The PDK used here is ASAP7 with modified .lib files: the timing, capacitance and power values were changed, while the .lef, .gds and wire RC files are unchanged. All results below are for the modified .lib, and differ from what the original PDK gives.

==> src/rtl/fsm_master.sv <==
// Single-byte I2C-style bus master: START, 7-bit address + R/W, one data byte, then STOP.
// Optional clock stretching is enabled by defining FSM_MASTER_CLK_STRETCH_EN.
module fsm_master #(
  parameter int DIV = 4
) (
  input  logic       clk,
  input  logic       rst,
  input  logic       start,
  input  logic [6:0] addr,
  input  logic       rw,
  input  logic [7:0] wr_data,
  output logic       busy,
  output logic       done,
  output logic       ack_err,
  output logic [7:0] rd_data,
  output logic       scl_out,
  input  logic       scl_in,
  input  logic       sda_in,
  output logic       sda_out,
  output logic       sda_select
);

  localparam logic [3:0] S_IDLE     = 4'd0;
  localparam logic [3:0] S_START    = 4'd1;
  localparam logic [3:0] S_ADDR     = 4'd2;
  localparam logic [3:0] S_ADDR_ACK = 4'd3;
  localparam logic [3:0] S_WDATA    = 4'd4;
  localparam logic [3:0] S_WACK     = 4'd5;
  localparam logic [3:0] S_RDATA    = 4'd6;
  localparam logic [3:0] S_RNACK    = 4'd7;
  localparam logic [3:0] S_STOP     = 4'd8;

  localparam logic [7:0] DIV_LAST = 8'(DIV - 1);

  logic [3:0] r_state;
  logic [7:0] r_divCnt;
  logic [1:0] r_quarter;
  logic [2:0] r_bitCnt;
  logic [7:0] r_addrByte;
  logic [7:0] r_wrData;
  logic [7:0] r_rdShift;
  logic [7:0] r_rdData;
  logic       r_busy;
  logic       r_done;
  logic       r_ackErr;

  logic w_quarterEnd;
  logic w_hold;
  logic w_sclOut;
  logic w_sdaOut;
  logic w_sdaSel;

  assign w_quarterEnd = (r_divCnt == DIV_LAST);

`ifdef FSM_MASTER_CLK_STRETCH_EN
  // A slave holding SCL low while we release it freezes the quarter timing.
  assign w_hold = w_sclOut & ~scl_in;
`else
  logic w_unused;
  assign w_unused = scl_in;
  assign w_hold   = 1'b0;
`endif

  always_ff @(posedge clk or posedge rst) begin
    if (rst) begin
      r_state    <= S_IDLE;
      r_divCnt   <= '0;
      r_quarter  <= '0;
      r_bitCnt   <= '0;
      r_addrByte <= '0;
      r_wrData   <= '0;
      r_rdShift  <= '0;
      r_rdData   <= '0;
      r_busy     <= 1'b0;
      r_done     <= 1'b0;
      r_ackErr   <= 1'b0;
    end else begin
      r_done <= 1'b0;
      if (r_state == S_IDLE) begin
        r_divCnt  <= '0;
        r_quarter <= '0;
        r_bitCnt  <= '0;
        if (start) begin
          r_state    <= S_START;
          r_busy     <= 1'b1;
          r_addrByte <= {addr, rw};
          r_wrData   <= wr_data;
          r_ackErr   <= 1'b0;
        end
      end else if (!w_hold) begin
        if (!w_quarterEnd) begin
          r_divCnt <= r_divCnt + 8'd1;
        end else begin
          r_divCnt  <= '0;
          r_quarter <= r_quarter + 2'd1;
          // Bits are four quarters; sampling happens at the end of Q2, stepping at the end of Q3.
          case (r_state)
            S_START: begin
              if (r_quarter == 2'd1) begin
                r_quarter <= '0;
                r_state   <= S_ADDR;
              end
            end
            S_ADDR, S_WDATA: begin
              if (r_quarter == 2'd3) begin
                r_bitCnt <= r_bitCnt + 3'd1;
                if (r_bitCnt == 3'd7) begin
                  r_state <= (r_state == S_ADDR) ? S_ADDR_ACK : S_WACK;
                end
              end
            end
            S_ADDR_ACK: begin
              if (r_quarter == 2'd2 && sda_in) begin
                r_ackErr <= 1'b1;
              end
              if (r_quarter == 2'd3) begin
                if (r_ackErr) begin
                  r_state <= S_STOP;
                end else begin
                  r_state <= r_addrByte[0] ? S_RDATA : S_WDATA;
                end
              end
            end
            S_WACK: begin
              if (r_quarter == 2'd2 && sda_in) begin
                r_ackErr <= 1'b1;
              end
              if (r_quarter == 2'd3) begin
                r_state <= S_STOP;
              end
            end
            S_RDATA: begin
              if (r_quarter == 2'd2) begin
                r_rdShift <= {r_rdShift[6:0], sda_in};
              end
              if (r_quarter == 2'd3) begin
                r_bitCnt <= r_bitCnt + 3'd1;
                if (r_bitCnt == 3'd7) begin
                  r_rdData <= r_rdShift;
                  r_state  <= S_RNACK;
                end
              end
            end
            S_RNACK: begin
              if (r_quarter == 2'd3) begin
                r_state <= S_STOP;
              end
            end
            S_STOP: begin
              if (r_quarter == 2'd2) begin
                r_quarter <= '0;
                r_state   <= S_IDLE;
                r_busy    <= 1'b0;
                r_done    <= 1'b1;
              end
            end
            default: r_state <= S_IDLE;
          endcase
        end
      end
    end
  end

  // Bus levels are decoded from state and quarter so reset takes effect immediately.
  always_comb begin
    w_sclOut = 1'b1;
    w_sdaOut = 1'b1;
    w_sdaSel = 1'b0;
    case (r_state)
      S_START: begin
        w_sdaSel = 1'b1;
        w_sdaOut = (r_quarter == 2'd0);
      end
      S_ADDR: begin
        w_sclOut = r_quarter[1];
        w_sdaSel = 1'b1;
        w_sdaOut = r_addrByte[3'd7 - r_bitCnt];
      end
      S_WDATA: begin
        w_sclOut = r_quarter[1];
        w_sdaSel = 1'b1;
        w_sdaOut = r_wrData[3'd7 - r_bitCnt];
      end
      S_ADDR_ACK, S_WACK, S_RDATA: begin
        w_sclOut = r_quarter[1];
      end
      S_RNACK: begin
        w_sclOut = r_quarter[1];
        w_sdaSel = 1'b1;
      end
      S_STOP: begin
        w_sclOut = (r_quarter != 2'd0);
        w_sdaSel = 1'b1;
        w_sdaOut = (r_quarter == 2'd2);
      end
      default: begin
        w_sclOut = 1'b1;
        w_sdaOut = 1'b1;
        w_sdaSel = 1'b0;
      end
    endcase
  end

  assign busy       = r_busy;
  assign done       = r_done;
  assign ack_err    = r_ackErr;
  assign rd_data    = r_rdData;
  assign scl_out    = w_sclOut;
  assign sda_out    = w_sdaOut;
  assign sda_select = w_sdaSel;

endmodule

==> config.mk <==
export PLATFORM = asap7
export DESIGN_NAME = fsm_master
export DESIGN_NICKNAME = d
export VERILOG_FILES = /design/src/rtl/fsm_master.sv
export SDC_FILE = /design/constraint.sdc
export NUM_CORES = 1
export LEC_CHECK = 0
export BUFFER_PORTS_ARGS = -buffer_cell BUFx2_ASAP7_75t_R
export CAP_MARGIN = 20
export CORE_MARGIN = 2
export CORE_UTILIZATION = 50
export CORNER = TC
export CTS_CLUSTER_DIAMETER = 25
export CTS_CLUSTER_SIZE = 14
export DETAILED_ROUTE_END_ITERATION = 16
export PLACE_DENSITY_LB_ADDON = 0.2
export SYNTH_ARGS = -nofsm -noshare
export SYNTH_HDL_FRONTEND = slang
export SYNTH_SLANG_ARGS = --single-unit
export TC_NLDM_LIB_FILES = /design/modified/asap7sc7p5t_AO_RVT_TT_nldm_211120.lib /design/modified/asap7sc7p5t_INVBUF_RVT_TT_nldm_220122.lib /design/modified/asap7sc7p5t_OA_RVT_TT_nldm_211120.lib /design/modified/asap7sc7p5t_SIMPLE_RVT_TT_nldm_211120.lib /design/modified/asap7sc7p5t_SEQ_RVT_TT_nldm_220123.lib
==> constraint.sdc <==
# times in ps, capacitances in fF
create_clock -name clk -period 590 [get_ports clk]
set_input_delay 29.5 -clock clk [delete_from_list [all_inputs] [get_ports clk]]
set_output_delay 29.5 -clock clk [all_outputs]
set_load 2 [all_outputs]
==> asap7_excerpts/config.mk <==
# Excerpt of asap7/config.mk
# The design's config.mk overrides what is set with ?=.
export DONT_USE_CELLS          = *x1p*_ASAP7* *xp*_ASAP7*
export DONT_USE_CELLS          += SDF* ICG*
export MIN_ROUTING_LAYER       ?= M2
export MIN_CLK_ROUTING_LAYER   ?= M4
export MAX_ROUTING_LAYER       ?= M7
==> asap7_excerpts/tech.lef <==
# Excerpt of asap7/lef/asap7_tech_1x_201209.lef
LAYER M1
  TYPE ROUTING ;
  DIRECTION VERTICAL ;
  PITCH 0.036 ;
  WIDTH 0.018 ;
END M1
LAYER M2
  TYPE ROUTING ;
  DIRECTION HORIZONTAL ;
  WIDTH 0.018 ;
  PITCH 0.045 0.036 ;
END M2
LAYER M3
  TYPE ROUTING ;
  DIRECTION VERTICAL ;
  PITCH 0.036 ;
  WIDTH 0.018 ;
END M3
LAYER M4
  TYPE ROUTING ;
  DIRECTION HORIZONTAL ;
  PITCH 0.048 ;
  WIDTH 0.024 ;
END M4
LAYER M5
  TYPE ROUTING ;
  DIRECTION VERTICAL ;
  PITCH 0.048 ;
  WIDTH 0.024 ;
END M5
LAYER M6
  TYPE ROUTING ;
  DIRECTION HORIZONTAL ;
  PITCH 0.064 ;
  WIDTH 0.032 ;
END M6
LAYER M7
  TYPE ROUTING ;
  DIRECTION VERTICAL ;
  PITCH 0.064 ;
  WIDTH 0.032 ;
  TYPE ROUTING ;
  DIRECTION VERTICAL ;
END M7
# Excerpt of asap7/lef/asap7sc7p5t_28_R_1x_220121a.lef
SITE asap7sc7p5t
  CLASS CORE ;
  SIZE 0.054 BY 0.270 ;
END asap7sc7p5t
==> asap7_excerpts/setRC.tcl <==
# Excerpt of asap7/setRC.tcl
# Resistance in kohm and capacitance in fF, per um of wire. Final timing uses extracted values instead.
set_layer_rc -layer M2 -resistance 4.62311E-02 -capacitance 1.84542E-01
set_layer_rc -layer M3 -resistance 3.63251E-02 -capacitance 1.53955E-01
set_layer_rc -layer M4 -resistance 2.03083E-02 -capacitance 1.89434E-01
set_layer_rc -layer M5 -resistance 1.93005E-02 -capacitance 1.71593E-01
set_layer_rc -layer M6 -resistance 1.18619E-02 -capacitance 1.76146E-01
set_layer_rc -layer M7 -resistance 1.25311E-02 -capacitance 1.47030E-01
set_wire_rc -signal -resistance 3.23151E-02 -capacitance 1.73323E-01
set_wire_rc -clock -resistance 5.13971E-02 -capacitance 1.44549E-01
==> asap7_excerpts/modified/cells.lib <==
/* modified .lib (not the original values) */
/* Excerpt of the modified library that the flow read. Cells: for some kinds of gate, the type with
   the most total area after synthesis (run 1). Some cells of the worst setup path after layout (run
   1) are included. Delay tables are given for some arcs of that path, cut to the rows and columns
   near its slews and loads. Further tables are examples, with their first few index points only.
   Units and nominal conditions, the same in each file, are given once. Everything else is left out.
   */
/* /design/modified/asap7sc7p5t_AO_RVT_TT_nldm_211120.lib (modified) */
library (asap7sc7p5t_AO_RVT_TT_nldm_211120) {
  delay_model : table_lookup;
  capacitive_load_unit (1,ff);
  leakage_power_unit : "1pW";
  time_unit : "1ps";
  voltage_unit : "1V";
  nom_voltage : 0.7;
  lu_table_template (delay_template_7x7_x1) {
    variable_1 : input_net_transition;
    variable_2 : total_output_net_capacitance;
  }
  cell (AO21x1_ASAP7_75t_R) {
    area : 0.08748;
    pin (Y) {
      direction : output;
      function : "(A1 * A2) + (B)";
      timing () {
        related_pin : "A2";
        timing_sense : positive_unate;
        timing_type : combinational;
        cell_fall (delay_template_7x7_x1) {
          index_1 ("5, 10");
          index_2 ("0.72, 1.44");
          values ( \
            "18.8993, 21.9158", \
            "20.3209, 23.341" \
          );
        }
      }
    }
    pin (A1) {
      direction : input;
      capacitance : 0.522663;
    }
    pin (A2) {
      direction : input;
      capacitance : 0.535819;
    }
    pin (B) {
      direction : input;
      capacitance : 0.536493;
    }
  }
  cell (AOI21x1_ASAP7_75t_R) {
    area : 0.11664;
    leakage_power () {
      value : 116.802;
    }
    pin (Y) {
      direction : output;
      function : "(!A1 * !B) + (!A2 * !B)";
    }
    pin (A1) {
      direction : input;
      capacitance : 1.04577;
    }
    pin (A2) {
      direction : input;
      capacitance : 0.905492;
    }
    pin (B) {
      direction : input;
      capacitance : 1.06631;
    }
  }
}
/* /design/modified/asap7sc7p5t_INVBUF_RVT_TT_nldm_220122.lib (modified) */
library (asap7sc7p5t_INVBUF_RVT_TT_nldm_211120) {
  lu_table_template (delay_template_7x7_x1) {
    variable_1 : input_net_transition;
    variable_2 : total_output_net_capacitance;
  }
  cell (BUFx2_ASAP7_75t_R) {
    area : 0.0729;
    leakage_power () {
      value : 62.756;
    }
    pin (Y) {
      direction : output;
      function : "A";
      timing () {
        related_pin : "A";
        timing_sense : positive_unate;
        timing_type : combinational;
        cell_rise (delay_template_7x7_x1) {
          index_1 ("10, 20, 40, 80");
          index_2 ("1.44, 2.88");
          values ( \
            "22.3471, 26.2235", \
            "26.2051, 30.1077", \
            "32.6023, 36.6272", \
            "41.2711, 45.4158" \
          );
        }
      }
    }
    pin (A) {
      direction : input;
      capacitance : 0.438109;
    }
  }
  cell (INVx1_ASAP7_75t_R) {
    area : 0.04374;
    leakage_power () {
      value : 26.091;
    }
    pin (Y) {
      direction : output;
      function : "!A";
      timing () {
        related_pin : "A";
        timing_sense : negative_unate;
        timing_type : combinational;
        cell_fall (delay_template_7x7_x1) {
          index_1 ("80, 160");
          index_2 ("1.44, 2.88, 5.76, 11.52");
          values ( \
            "20.8718, 29.213, 41.4854, 59.8719", \
            "27.4902, 39.0416, 56.0809, 81.0737" \
          );
        }
      }
    }
    pin (A) {
      direction : input;
      capacitance : 0.471145;
    }
  }
}
/* /design/modified/asap7sc7p5t_OA_RVT_TT_nldm_211120.lib (modified) */
library (asap7sc7p5t_OA_RVT_TT_nldm_211120) {
  lu_table_template (delay_template_7x7_x1) {
    variable_1 : input_net_transition;
    variable_2 : total_output_net_capacitance;
  }
  power_lut_template (power_template_7x7_x1) {
    variable_1 : input_transition_time;
    variable_2 : total_output_net_capacitance;
  }
  cell (OA21x2_ASAP7_75t_R) {
    area : 0.10206;
    leakage_power () {
      value : 78.2417;
    }
    pin (Y) {
      direction : output;
      function : "(A1 * B) + (A2 * B)";
      timing () {
        related_pin : "A2";
        timing_sense : positive_unate;
        timing_type : combinational;
        cell_fall (delay_template_7x7_x1) {
          index_1 ("10, 20, 40");
          index_2 ("1.44, 2.88");
          values ( \
            "25.3639, 28.8631", \
            "28.546, 32.0439", \
            "34.6248, 38.1429" \
          );
        }
      }
      internal_power () {
        related_pin : "B";
        when : "(!A1 * A2)";
        rise_power (power_template_7x7_x1) {
          index_1 ("5, 10");
          index_2 ("1.44, 2.88");
          values ( \
            "0.154469, 0.161933", \
            "0.151176, 0.158415" \
          );
        }
      }
    }
    pin (A1) {
      direction : input;
      capacitance : 0.460388;
    }
    pin (A2) {
      direction : input;
      capacitance : 0.48546;
    }
    pin (B) {
      direction : input;
      capacitance : 0.475303;
    }
  }
}
/* /design/modified/asap7sc7p5t_SIMPLE_RVT_TT_nldm_211120.lib (modified) */
library (asap7sc7p5t_SIMPLE_RVT_TT_nldm_211120) {
  lu_table_template (delay_template_7x7_x1) {
    variable_1 : input_net_transition;
    variable_2 : total_output_net_capacitance;
  }
  power_lut_template (power_template_7x7_x1) {
    variable_1 : input_transition_time;
    variable_2 : total_output_net_capacitance;
  }
  cell (AND2x2_ASAP7_75t_R) {
    area : 0.08748;
    leakage_power () {
      value : 70.3994;
    }
    pin (Y) {
      direction : output;
      function : "(A * B)";
      timing () {
        related_pin : "A";
        timing_sense : positive_unate;
        timing_type : combinational;
        cell_rise (delay_template_7x7_x1) {
          index_1 ("5, 10, 20");
          index_2 ("1.44, 2.88");
          values ( \
            "26.6854, 31.6061", \
            "28.3488, 33.2547", \
            "31.5191, 36.4166" \
          );
        }
      }
    }
    pin (A) {
      direction : input;
      capacitance : 0.41566;
    }
    pin (B) {
      direction : input;
      capacitance : 0.452637;
    }
  }
  cell (NAND2x1_ASAP7_75t_R) {
    area : 0.08748;
    leakage_power () {
      value : 47.4425;
    }
    pin (Y) {
      direction : output;
      function : "(!A) + (!B)";
      timing () {
        related_pin : "A";
        timing_sense : negative_unate;
        timing_type : combinational;
        cell_rise (delay_template_7x7_x1) {
          index_1 ("5, 10");
          index_2 ("0.72, 1.44, 2.88");
          values ( \
            "12.7638, 16.4098, 23.521", \
            "14.8738, 18.6394, 25.7269" \
          );
        }
      }
      internal_power () {
        related_pin : "B";
        rise_power (power_template_7x7_x1) {
          index_1 ("5, 10");
          index_2 ("0.72, 1.44");
          values ( \
            "0.180322, 0.187495", \
            "0.173228, 0.178848" \
          );
        }
      }
    }
    pin (A) {
      direction : input;
      capacitance : 0.762441;
    }
    pin (B) {
      direction : input;
      capacitance : 0.762555;
    }
  }
  cell (NOR3x1_ASAP7_75t_R) {
    area : 0.16038;
    leakage_power () {
      value : 58.0853;
    }
    pin (Y) {
      direction : output;
      function : "(!A * !B * !C)";
      timing () {
        related_pin : "A";
        timing_sense : negative_unate;
        timing_type : combinational;
        cell_rise (delay_template_7x7_x1) {
          index_1 ("5, 10");
          index_2 ("0.72, 1.44, 2.88");
          values ( \
            "8.15538, 10.8145, 15.9797", \
            "9.35399, 12.0868, 17.2137" \
          );
        }
      }
    }
    pin (A) {
      direction : input;
      capacitance : 1.05267;
    }
    pin (B) {
      direction : input;
      capacitance : 1.02257;
    }
    pin (C) {
      direction : input;
      capacitance : 0.98816;
    }
  }
  cell (OR3x1_ASAP7_75t_R) {
    area : 0.08748;
    leakage_power () {
      value : 70.1384;
    }
    pin (Y) {
      direction : output;
      function : "(A) + (B) + (C)";
      timing () {
        related_pin : "A";
        timing_sense : positive_unate;
        timing_type : combinational;
        cell_rise (delay_template_7x7_x1) {
          index_1 ("5, 10");
          index_2 ("0.72, 1.44, 2.88");
          values ( \
            "10.3777, 12.7647, 17.3009", \
            "11.6847, 14.0672, 18.6106" \
          );
        }
      }
    }
    pin (A) {
      direction : input;
      capacitance : 0.538273;
    }
    pin (B) {
      direction : input;
      capacitance : 0.503286;
    }
    pin (C) {
      direction : input;
      capacitance : 0.503547;
    }
  }
  cell (TIEHIx1_ASAP7_75t_R) {
    area : 0.04374;
    leakage_power () {
      value : 0.797918;
    }
    pin (H) {
      direction : output;
      function : "1";
    }
  }
  cell (XOR2x2_ASAP7_75t_R) {
    area : 0.16038;
    leakage_power () {
      value : 179.471;
    }
    pin (Y) {
      direction : output;
      function : "(A * !B) + (!A * B)";
      timing () {
        related_pin : "A";
        timing_sense : positive_unate;
        timing_type : combinational;
        when : "!B";
        cell_rise (delay_template_7x7_x1) {
          index_1 ("5, 10, 20");
          index_2 ("1.44, 2.88");
          values ( \
            "26.4289, 30.9112", \
            "27.813, 32.2921", \
            "30.3792, 34.8375" \
          );
        }
      }
    }
    pin (A) {
      direction : input;
      capacitance : 0.810337;
    }
    pin (B) {
      direction : input;
      capacitance : 0.855387;
    }
  }
}
/* /design/modified/asap7sc7p5t_SEQ_RVT_TT_nldm_220123.lib (modified) */
library (asap7sc7p5t_SEQ_RVT_TT_nldm_220123) {
  lu_table_template (delay_template_7x7) {
    variable_1 : input_net_transition;
    variable_2 : total_output_net_capacitance;
  }
  power_lut_template (passive_power_template_7x1) {
    variable_1 : input_transition_time;
  }
  cell (DFFASRHQNx1_ASAP7_75t_R) {
    area : 0.37908;
    leakage_power () {
      value : 167.362;
    }
    pin (QN) {
      direction : output;
      function : "IQN";
      timing () {
        related_pin : "CLK";
        timing_sense : non_unate;
        timing_type : rising_edge;
        cell_rise (delay_template_7x7) {
          index_1 ("40, 80, 160");
          index_2 ("2.88, 5.76, 11.52");
          values ( \
            "63.5611, 75.4111, 95.802", \
            "70.1992, 82.0491, 102.455", \
            "79.216, 91.0678, 111.433" \
          );
        }
      }
    }
    pin (CLK) {
      direction : input;
      capacitance : 0.374948;
      internal_power () {
        when : "(!D * !RESETN * !SETN * !QN)";
        rise_power (passive_power_template_7x1) {
          index_1 ("5, 10");
          values ( \
            "0.216281, 0.213927" \
          );
        }
      }
    }
    pin (D) {
      direction : input;
      capacitance : 0.45496;
    }
    pin (RESETN) {
      direction : input;
      capacitance : 0.59923;
    }
    pin (SETN) {
      direction : input;
      capacitance : 0.874355;
    }
    ff (IQN,IQNN) {
      clear : "!SETN";
      clocked_on : "CLK";
      next_state : "!D";
      preset : "!RESETN";
    }
  }
}
(results with the modified .lib)
**Word level (Yosys, flattened, before mapping)**

Cells that the tools add are included.

- $add $sub $neg: 4
- $lt $le $gt $ge: 1
- Equality and inequality tests: 22
- Mux-type cells: 47
- Bitwise logic cells: 1
- Reductions and logical operators: 24

Operator list:

| operator | number |
|---|---|
| 2-to-1 mux 4 bit | 12 |
| case mux 4 bit (6 select lines) | 1 |
| != test 3 bit (second input constant) | 7 |
| 2-to-1 mux 1 bit | 17 |
| equality test 4 x 3 -> 1 bit (second input constant) | 4 |
| 2-to-1 mux 8 bit | 2 |
| nonzero test 2 bit | 8 |
| 2-to-1 mux 3 bit | 5 |
| AND reduction 4 bit | 3 |
| 2-to-1 mux 2 bit | 5 |
| AND reduction 10 bit | 1 |
| adder 8 x 1 -> 8 bit (second input constant) | 1 |
| equality test 4 x 2 -> 1 bit (second input constant) | 2 |
| equality test 8 x 2 -> 1 bit (second input constant) | 1 |
| binary-select mux 1 bit (select 3 bit) | 2 |
| OR reduction 2 bit | 3 |
| OR reduction 6 bit | 1 |
| AND reduction 5 bit | 1 |
| OR reduction 5 bit | 1 |
| equality test 2 bit (second input constant) | 2 |
| equality test 4 x 1 -> 1 bit (second input constant) | 1 |
| equality test 4 bit (second input constant) | 1 |
| zero test 4 bit | 1 |
| < comparator 3 x 4 -> 1 bit (second input constant) | 1 |
| 16 further kinds | 16 |

- Register bits after elaboration: 52
- Bits of input ports: 21
- Output and inout port bits: 14
- Word-level logic and storage cells: 110

**Longest topological paths before layout**

Gate-level depths: netlist (run 1).

- Depth in word-level cells: 7
- Gate-level depth with buffers: 7
- Depth with buffers taken out: 5

**Least setup slack after synthesis (run 1)**

No wires, ideal clock.

- Kind: reg-to-reg
- Start point: reg r_state[1]
- End point: reg r_state[1]
- Library setup time: 15.6 ps
- Arrival: 253.6 ps
- Required time: 574.4 ps
- Slack: 320.8 ps
- Cell stages (with the launch flop): 8
- Path buffers: 2
- Clock period less this slack: 269.2 ps
- Cells stage by stage: DFFASRHQNx1 -> BUFx8 -> NAND2x1 -> AND4x2 -> OR4x2 -> OA21x2 -> AO32x1 -> BUFx3

- Longest elaborated chain between the ends: 7
- Elaborated cells between the ends (all ways): 28
- Those cells by class: eq/ne: 17; mux: 6; reduce/logical: 5

RTL lines:

| element | line | RTL |
|---|---|---|
| from (decl) | 35 | `logic [3:0] r_state;` |
| from (signal assigned) | 108 | `r_state <= (r_state == S_ADDR) ? S_ADDR_ACK : S_WACK;` |
| from (signal assigned) | 120 | `r_state <= r_addrByte[0] ? S_RDATA : S_WDATA;` |
| equality test 4 x 2 -> 1 bit | 97, 108 |  |
| 2-to-1 mux 3 bit | 108 |  |
| 2-to-1 mux 4 bit | 107 | `if (r_bitCnt == 3'd7) begin` |
| 2-to-1 mux 4 bit | 105 | `if (r_quarter == 2'd3) begin` |
| case mux 4 bit (6 select lines) | 97 | `case (r_state)` |
| 2-to-1 mux 4 bit | 91 | `if (!w_quarterEnd) begin` |
| 2-to-1 mux 4 bit | 79 | `if (r_state == S_IDLE) begin` |

Parallel ways exist; a longest one is shown, timed or not. The select of a mux whose other input is x is not followed.
A chain may end at the register's enable or synchronous reset.

**Worst setup path in the final report (run 1)**

- Start point: reg r_state[0]
- End point: out sda_out

- Longest elaborated chain between the ends: 2
- Elaborated cells between the ends (all ways): 5
- Those cells by class: eq/ne: 4; mux: 1

RTL lines:

| element | line | RTL |
|---|---|---|
| equality test 4 bit, or another cell as far along | 169 | `case (r_state)` |
| case mux 1 bit (4 select lines) * | 169 |  |
| to (decl) | 19 | `output logic sda_out,` |

Every way passes the cells marked *; elsewhere a longest branch is shown, timed or not.

**The excerpt's cells in the synthesized netlist (run 1)**

Instances and area:

| library cell | number | total area (um^2) |
|---|---|---|
| DFFASRHQNx1 | 52 | 19.712 |
| NAND2x1 | 44 | 3.849 |
| OA21x2 | 32 | 3.266 |
| AND2x2 | 18 | 1.575 |
| INVx1 | 29 | 1.268 |
| AOI21x1 | 9 | 1.050 |
| OR3x1 | 11 | 0.962 |
| BUFx2 | 11 | 0.802 |
| XOR2x2 | 4 | 0.642 |
| NOR3x1 | 3 | 0.481 |
| AO21x1 | 5 | 0.437 |
| TIEHIx1 | 1 | 0.044 |
| types not in the excerpt (22) | 68 | 7.698 |
| total | 287 | 41.786 |

**Slew, load and delay along the final worst setup path (run 1)**

Extracted parasitics: loads include the wires, and delays are computed at the effective capacitance, not at the whole load.

- Kind: reg-to-output
- Launch clock arrival: 65.4 ps

Arcs:

| library cell | timing arc | transitions | wire delay to the input (ps) | slew at the input (ps) | output load (fF) | cell delay (ps) |
|---|---|---|---|---|---|---|
| DFFASRHQNx1 | CLK->QN | rise->rise | 0.0 | 49.5 | 10.61 | 93.0 |
| INVx1 | A->Y | rise->fall | 2.0 | 92.2 | 3.70 | 34.3 |
| OA211x2 | B->Y | fall->fall | 0.3 | 41.2 | 0.66 | 46.4 |
| OA21x2 | A2->Y | fall->fall | 0.1 | 13.8 | 0.65 | 24.6 |
| AO21x1 | A2->Y | fall->fall | 0.0 | 8.9 | 1.11 | 21.6 |
| OAI22x1 | B2->Y | fall->rise | 0.1 | 13.7 | 1.07 | 16.4 |
| BUFx2 | A->Y | rise->rise | 0.2 | 22.2 | 2.25 | 29.0 |

- Arrival: 333.6 ps
- Required time: 560.5 ps
- Slack: 226.9 ps

(results with the modified .lib)
==> reports/metrics.csv, run 1 <==
stage,metric,value,unit
yosys,Adder-Cell Fraction of Synth Area,0,%
setup_path,crit-path cells,INVx1 > OA211x2 > OA21x2 > AO21x1 > OAI22x1 > BUFx2,
route,M4 WL,67,um
pwr,sw power,0.000141,W
finish,share of cells above drive strength 1,39.0,%
yosys,register area share after synthesis,47.2,%
finish,fin area,50.5,um^2
timing,"Slew Viols, Final",0,
floorplanning,num ports,35,
clock_network,clock sink count,52,
grt,GRT Total Usage,5.05,%
floorplanning,Die Wd,13.1,um
timing,# setup viols final,0,
route,DRT antenna net count,0,
yosys,Cells after Synth,287,
yosys,post-synthesis xor/xnor area fraction,2.34,%
timing,Final Hold Fails,0,
route,vias per cell,6.24,
run_status,status,finished clean,
route,M3 WL,352,um
clock_network,clock root buffer,BUFx2,
yosys,Yosys warnings,1,
timing,Worst-Margin Slew,199,ps
grt,vias in the first global route,2534,
route,routed len/inst,1.57,um
grt,grt total ovfl,0,
route,Vias,2878,
finish,P&R area growth vs syn,20.9,%
pwr,Pint,0.000217,W
place,setup slack at placement,269,ps
yosys,Simple-Gate Fraction of Synth Area,25.5,%
setup_path,crit path buf inv count,2,
timing,Final min period,363,ps
setup_path,critical path class,flop to output pin,
yosys,Post-Syn Area,41.8,um^2
grt,first-pass GRT wire length,1190,um
timing,clock skew,7.63,ps
setup_path,Crit path largest cell delay,93,ps
finish,number of nets in the layout,415,
grt,largest net degree at the start of global routing,53,
finish,fillers,441,
pwr,Static Leak,19.7,nW
floorplanning,core area,80.8,um^2
pwr,Seq pwr share,39.3,%
yosys,Synth async-reset ratio,100,%
yosys,Synth Register Bits,52,
pwr,Comb power frac,45.3,%
clock_network,buffer depth of the longest clock path,2,
setup_path,critical path peak fanout,14,
clock_network,CTS H-tree depth,2,
worst_hold_path,Hold Crit Class,primary input to async pin,
place,IO buf count,33,
clock_network,clk slew on worst S/H paths,55,ps
pwr,Max VDD drop,1.85,mV
setup_path,"Req. time, crit path",561,ps
route,1st-pass router iterations,3,
floorplanning,Initial Utilization,51.7,%
timing,setup ws final,227,ps
clock_network,post_cts resized,0,
finish,antenna cells,0,
yosys,syn_area_per_cell,0.146,um^2
timing,RSZ-0062 raised after global routing,no,
pwr,Clk pwr share,15.4,%
yosys,post-synthesis compound-gate area fraction,17.7,%
yosys,Netlist cell types,34,
place,post-DP HPWL,516,um
pwr,switching share of power,39.4,%
place,DP Area,46.7,um^2
floorplanning,die outline height,13.1,um
route,DRC Markers,0,
clock_network,total CTS buffers,5,
setup_path,crit-path leading delay family,compound AO/OA/AOI/OAI gates,
timing,setup TNS,0,ps
yosys,largest family of logic cells by synthesized area,simple AND/OR/NAND/NOR gates,
setup_path,Crit. End Element,output pin,
timing,Max-slew headroom,37.9,%
pwr,PD cells,7100,nW/um^2
setup_path,critical path launch point type,flop,
clock_network,clock latency on the worst-skew pair,68,ps
clock_network,CTS tree,done,
floorplanning,Core Rows,33,
route,Iter 0 DRT Violations,96,
timing,fmax,2.75,GHz
floorplanning,full die area,173,um^2
setup_path,CP arrival,334,ps
setup_path,Critical-path top delay cell,DFFASRHQNx1,
yosys,Post-synth top flop,DFFASRHQNx1,
place,RD Place Congestion,0.574,
timing,Tcrit/Tclk final,61.6,%
route,M2 wire length,291,um
flow_run,# Max-Cap Violations,0,
route,WL final,724,um
-- flip-flops by register name (all words and copies together) (netlist names) --
register and cells:
r_quarter 2, busy 1, r_addrByte 8, r_wrData 8
rd_data 8, r_state 4, done 1, r_rdShift 8
r_bitCnt 3, ack_err 1, r_divCnt 8
-- stage by stage --
step / hold slack (ps) / util, % / instances / power [W]
2_1_floorplan: 41.7 / - / 338 / 0.000289
3_3_place_gp: 48.8 / 57.8 / 419 / 0.000302
3_5_place_dp: 49.2 / 57.8 / 419 / 0.000303
4_1_cts: 0.136 / 61.9 / 454 / 0.000359
5_1_grt: 11.7 / 62.5 / 461 / 0.000376
6_report: 10.9 / 62.5 / 461 / 0.000359
-- cell usage after synthesis (2+ instances only) --
cell	instances	area [um^2]
OR4x1	2	0.204
AO32x1	2	0.233
BUFx3	4	0.350
XOR2x2	4	0.642
AND4x2	4	0.467
AND2x2	18	1.57
NAND2x1	44	3.85
INVx1	29	1.27
NOR3x1	3	0.481
AOI21x1	9	1.05
AND3x1	10	0.875
OR5x1	2	0.233
AND4x1	8	0.816
NOR2x1	3	0.262
BUFx2	11	0.802
DFFASRHQNx1	52	19.7
OA211x2	11	1.28
OR2x2	4	0.350
BUFx4f	2	0.233
AO21x1	5	0.437
OAI21x1	4	0.467
BUFx8	2	0.350
OR4x2	2	0.233
OR3x1	11	0.962
OA21x2	32	3.27
-- cell type report --
class                      count  area [um^2]  share of cell area (%)
clock buffer                   7         1.01                    1.99
clock inverter                 1        0.321                   0.635
inverter                      29         1.27                    2.51
multi-input combinational    186         19.0                    37.7
sequential                    52         19.7                    39.0
tap                           66         1.92                    3.81
tie                           52         2.27                    4.50
timing repair buffer          68         4.97                    9.84
-- kinds of logic after synthesis --
kind of cell	Yosys count
buffers and inverters	48
DFF	52
and+or+nand+nor	113
other	1
AOI/OAI and AO/OA	67
xor gates and xnor gates	6
-- layout by cell type (no fill, tap or decap), drive strengths merged --
cell | Yosys | routed
OA31 | 1 | 1
AND4 | 12 | 12
AO21 | 5 | 5
AO32 | 2 | 2
OR4 | 4 | 4
BUF | 19 | 75
AOI21 | 9 | 9
NOR3 | 3 | 3
OAI21 | 4 | 4
OA211 | 11 | 11
DFFASRHQN | 52 | 52
OA21 | 32 | 32
OR5 | 2 | 2
INV | 29 | 29
NAND3 | 1 | 1
NAND2 | 44 | 44
OR2 | 4 | 4
AO221 | 1 | 1
CKINVDC | 0 | 1
XOR2 | 4 | 4
NOR2 | 3 | 3
OR3 | 11 | 11
XNOR2 | 2 | 2
AND3 | 11 | 11
TIEHI | 1 | 52
OAI22 | 1 | 1
AO22 | 1 | 1
AND2 | 18 | 18
-- repair_timing --
action	4_1_cts	5_1_grt
setup endpoints to repair	0	0
setup buffers	0	0
hold endpoints to repair	18	8
hold buffers	27	7
-- worst register-to-register path: stages, from the launching register on --
cell	delay [ps]
DFFASRHQNx1	87
NAND2x1	55
OR3x1	94
OA21x2	51
AO32x1	26
-- power groups by stage --
stage | Sequential, W | Clock [W] | Combinational, W
2_1_floorplan | 0.000125 | 0 | 0.000164
3_3_place_gp | 0.000143 | 0 | 0.000158
3_5_place_dp | 0.000144 | 0 | 0.000160
4_1_cts | 0.000141 | 0.0000563 | 0.000162
5_1_grt | 0.000144 | 0.0000593 | 0.000173
6_report | 0.000141 | 0.0000552 | 0.000163
-- path summary, 6_finish.rpt --
check	startpoint	endpoint	slack, ps	depth (start not counted)
worst max-delay path	r_state[0]$_DFFE_PP0P_	sda_out	227	6
worst max register to register	r_state[2]$_DFFE_PP0P_	r_state[1]$_DFFE_PP0P_	268	4
min in group clk	wr_data[4]	r_wrData[4]$_DFFE_PP0P_	21	4
worst min register to register	busy$_DFFE_PP0P_	busy$_DFFE_PP0P_	47	1
max in group asynchronous	rst	r_quarter[1]$_DFFE_PP0P_	536	3
worst min-delay path	rst	rd_data[6]$_DFFE_PP0P_	11	3
-- routing by layer --
| layer | GRT usage (%) | up-vias | part of all wire (%) |
|---|---|---|---|
| M7 | 0 | - | 0 |
| M6 | 0 | 0 | 0 |
| M1 | - | 1122 | - |
| M2 | 12.0 | 1594 | 40 |
| M5 | 1.13 | 0 | 1.8 |
| M3 | 9.62 | 145 | 49 |
| M4 | 1.87 | 17 | 9.3 |
Note: power is estimated with default switching activity, not from simulation.
==> run 2: changes to the inputs <==
--- a/config.mk
+++ b/config.mk
@@ -5,6 +5,7 @@
 export SDC_FILE = /design/constraint.sdc
 export NUM_CORES = 1
 export LEC_CHECK = 0
+export ABC_AREA = 1
 export BUFFER_PORTS_ARGS = -buffer_cell BUFx2_ASAP7_75t_R
 export CAP_MARGIN = 20
 export CORE_MARGIN = 2
==> constraint.sdc (replaced) <==
# times in ps, capacitances in fF
create_clock -name clk -period 362 [get_ports clk]
set_input_delay 18.1 -clock clk [delete_from_list [all_inputs] [get_ports clk]]
set_output_delay 18.1 -clock clk [all_outputs]
set_load 2 [all_outputs]
(results with the modified .lib)
==> reports/metrics.csv, run 2 <==
stage,metric,value,unit
setup_path,critical path launch point type,flop,
yosys,syn_area_per_cell,0.139,um^2
floorplanning,full die area,181,um^2
floorplanning,Initial Utilization,51.9,%
floorplanning,Core Rows,34,
clock_network,post_cts resized,0,
worst_hold_path,Hold Crit Class,primary input to async pin,
clock_network,CTS H-tree depth,2,
yosys,most instantiated cells after synthesis,"NOR2x1, DFFASRHQNx1, INVx1, AO21x1, AOI21x1",
floorplanning,Die Wd,13.5,um
yosys,largest family of logic cells by synthesized area,simple AND/OR/NAND/NOR gates,
grt,grt total ovfl,0,
clock_network,buffer depth of the longest clock path,2,
route,M2 wire length,295,um
yosys,register area share after synthesis,44.0,%
pwr,PD cells,11500,nW/um^2
finish,antenna cells,0,
setup_path,critical path class,flop to output pin,
yosys,most common cell in the synthesized netlist,NOR2x1,
pwr,Max VDD drop,3.32,mV
route,M4 WL,57,um
setup_path,r2r startpoint,r_state[1]$_DFFE_PP0P_,
clock_network,clk slew on worst S/H paths,53,ps
yosys,Cells after Synth,321,
route,Vias,2912,
timing,setup ws final,22.1,ps
setup_path,Crit path largest cell delay,85,ps
place,setup slack at placement,73.1,ps
yosys,"top cells by area, synth","DFFASRHQNx1, NOR2x1, AO21x1",
timing,RSZ-0062 raised after global routing,no,
route,DRT antenna net count,0,
setup_path,"Req. time, crit path",344,ps
route,1st-pass router iterations,3,
clock_network,total CTS buffers,5,
route,routed len/inst,1.52,um
timing,# setup viols final,0,
setup_path,crit-path cells,INVx1 > BUFx3 > AOI21x1 > NOR3x1 > NOR2x1 > NOR3x1 > INVx1 > BUFx2,
route,WL final,765,um
yosys,Yosys top cell area share,44.0,%
setup_path,Crit. Startpoint,r_bitCnt[0]$_DFFE_PP0P_,
grt,GRT Total Usage,5.45,%
setup_path,Critical-path top delay cell,DFFASRHQNx1,
yosys,Yosys warnings,1,
finish,number of nets in the layout,455,
setup_path,Crit. End Element,output pin,
floorplanning,die outline height,13.5,um
setup_path,critical path peak fanout,12,
yosys,Post-Syn Area,44.8,um^2
finish,P&R area growth vs syn,19.2,%
timing,clock skew,6.85,ps
yosys,Synth async-reset ratio,100,%
floorplanning,core area,86.3,um^2
timing,Worst-Margin Slew,148,ps
finish,"most common cell after layout, fill and taps aside",BUFx2,
yosys,Adder-Cell Fraction of Synth Area,0,%
grt,largest net degree at the start of global routing,53,
timing,Max-slew headroom,53.8,%
grt,vias in the first global route,2840,
yosys,Post-synth top flop,DFFASRHQNx1,
route,Iter 0 DRT Violations,60,
clock_network,CTS tree,done,
timing,Tcrit/Tclk final,93.9,%
route,DRC Markers,0,
clock_network,clock sink count,52,
yosys,Simple-Gate Fraction of Synth Area,27.6,%
clock_network,Post-CTS Setup Bufs,0,
yosys,Netlist cell types,31,
place,post-DP HPWL,570,um
place,RD Place Congestion,0.529,
flow_run,# Max-Cap Violations,0,
run_status,status,finished clean,
finish,most frequent cells in the layout,"BUFx2, NOR2x1, DFFASRHQNx1, TIEHIx1, INVx1",
finish,share of cells above drive strength 1,26.0,%
pwr,Static Leak,21.6,nW
setup_path,CP arrival,322,ps
yosys,post-synthesis compound-gate area fraction,18.7,%
route,Max Used Layer,M5,
yosys,Synth area leader,DFFASRHQNx1,
grt,first-pass GRT wire length,1320,um
route,vias per cell,5.79,
timing,"Slew Viols, Final",0,
timing,setup TNS,0,ps
route,M3 WL,390,um
clock_network,clock root buffer,BUFx2,
timing,fmax,2.94,GHz
clock_network,clock latency on the worst-skew pair,68,ps
yosys,post-synthesis xor/xnor area fraction,0,%
finish,fillers,474,
yosys,Synth Register Bits,52,
place,IO buf count,33,
floorplanning,num ports,35,
timing,Final min period,340,ps
timing,Final Hold Fails,0,
run 2: cell types whose count changed in the layout (fill, tap and decap cells not counted), moves of 8 or more:
cell	change
NOR3x1	+10
NOR2x1	+59
INVx1	+18
AOI21x1	+9
AND2x2	-14
OA211x2	-11
AO21x2	+15
NAND2x1	-28
AND4x1	-8
AO21x1	+23
OA21x2	-29
run 2: cell families (layout without fill, tap and decap cells):
logic type / Yosys count / in the layout
buffers and inverters: 66 / 129
AND/OR/NAND/NOR: 122 / 122
flip-flops: 52 / 52
AO/OA/AOI/OAI: 80 / 80
other: 1 / 52
run 2: worst paths after layout:
path / endpoint / slack [ps] / depth (start not counted)
worst max-delay path: sda_out / 22 / 8
worst min-delay path: r_wrData[6]$_DFFE_PP0P_ / 1 / 3
worst max register to register: r_addrByte[2]$_DFFE_PP0P_ / 62 / 7
worst min register to register: busy$_DFFE_PP0P_ / 49 / 1
max in group asynchronous: r_state[3]$_DFFE_PP0P_ / 325 / 3
min in group clk: ack_err$_DFFE_PP0P_ / 4 / 5
run 2: what timing repair did:
action / in CTS / in global routing
endpoints found under the setup margin: 0 / 0
hold buffers: 33 / 0
endpoints found under the hold margin: 18 / 0
run 2: cell type report:
cell class / count / area, um^2 / area share (%)
multi-input combinational: 202 / 20.7 / 38.8
sequential: 52 / 19.7 / 37.0
timing repair buffer: 69 / 5.13 / 9.62
inverter: 52 / 2.39 / 4.48
tie: 52 / 2.27 / 4.26
tap: 68 / 1.98 / 3.72
clock buffer: 6 / 0.685 / 1.28
clock inverter: 2 / 0.452 / 0.847
run 2: per-layer routing:
metal / track usage, % / vias up
M1: - / 1189
M2: 11.8 / 1618
M3: 11.3 / 87
M4: 1.98 / 18
M5: 1.37 / 0
M6: 0 / 0
M7: 0 / -
run 2: where the power goes:
group          total (W)  internal [W]  switching, W
Sequential      0.000235      0.000175     0.0000600
Combinational   0.000299      0.000123      0.000176
Clock          0.0000791     0.0000274     0.0000517
Total           0.000612      0.000325      0.000288
run 2: metrics by stage:
step	instance area (um^2)	instances	hold slack (ps)	power (W)	utilization [%]
finish	53.3	503	1.46	0.000612	61.8
global route	53.3	503	1.39	0.000643	61.8
CTS	53.3	503	2.35	0.000616	61.8
detailed placement	49.8	462	46.9	0.000534	57.7
global placement	49.8	462	46.6	0.000529	57.7
floorplan	47.0	372	27.0	0.000498	-
run 2: worst max-delay path: cells and delay by family (launching register included):
family,cells,cell delay (ps)
AO/OA/AOI/OAI,1,16
buffers and inverters,4,108
flip-flops,1,85
AND/OR/NAND/NOR,3,43
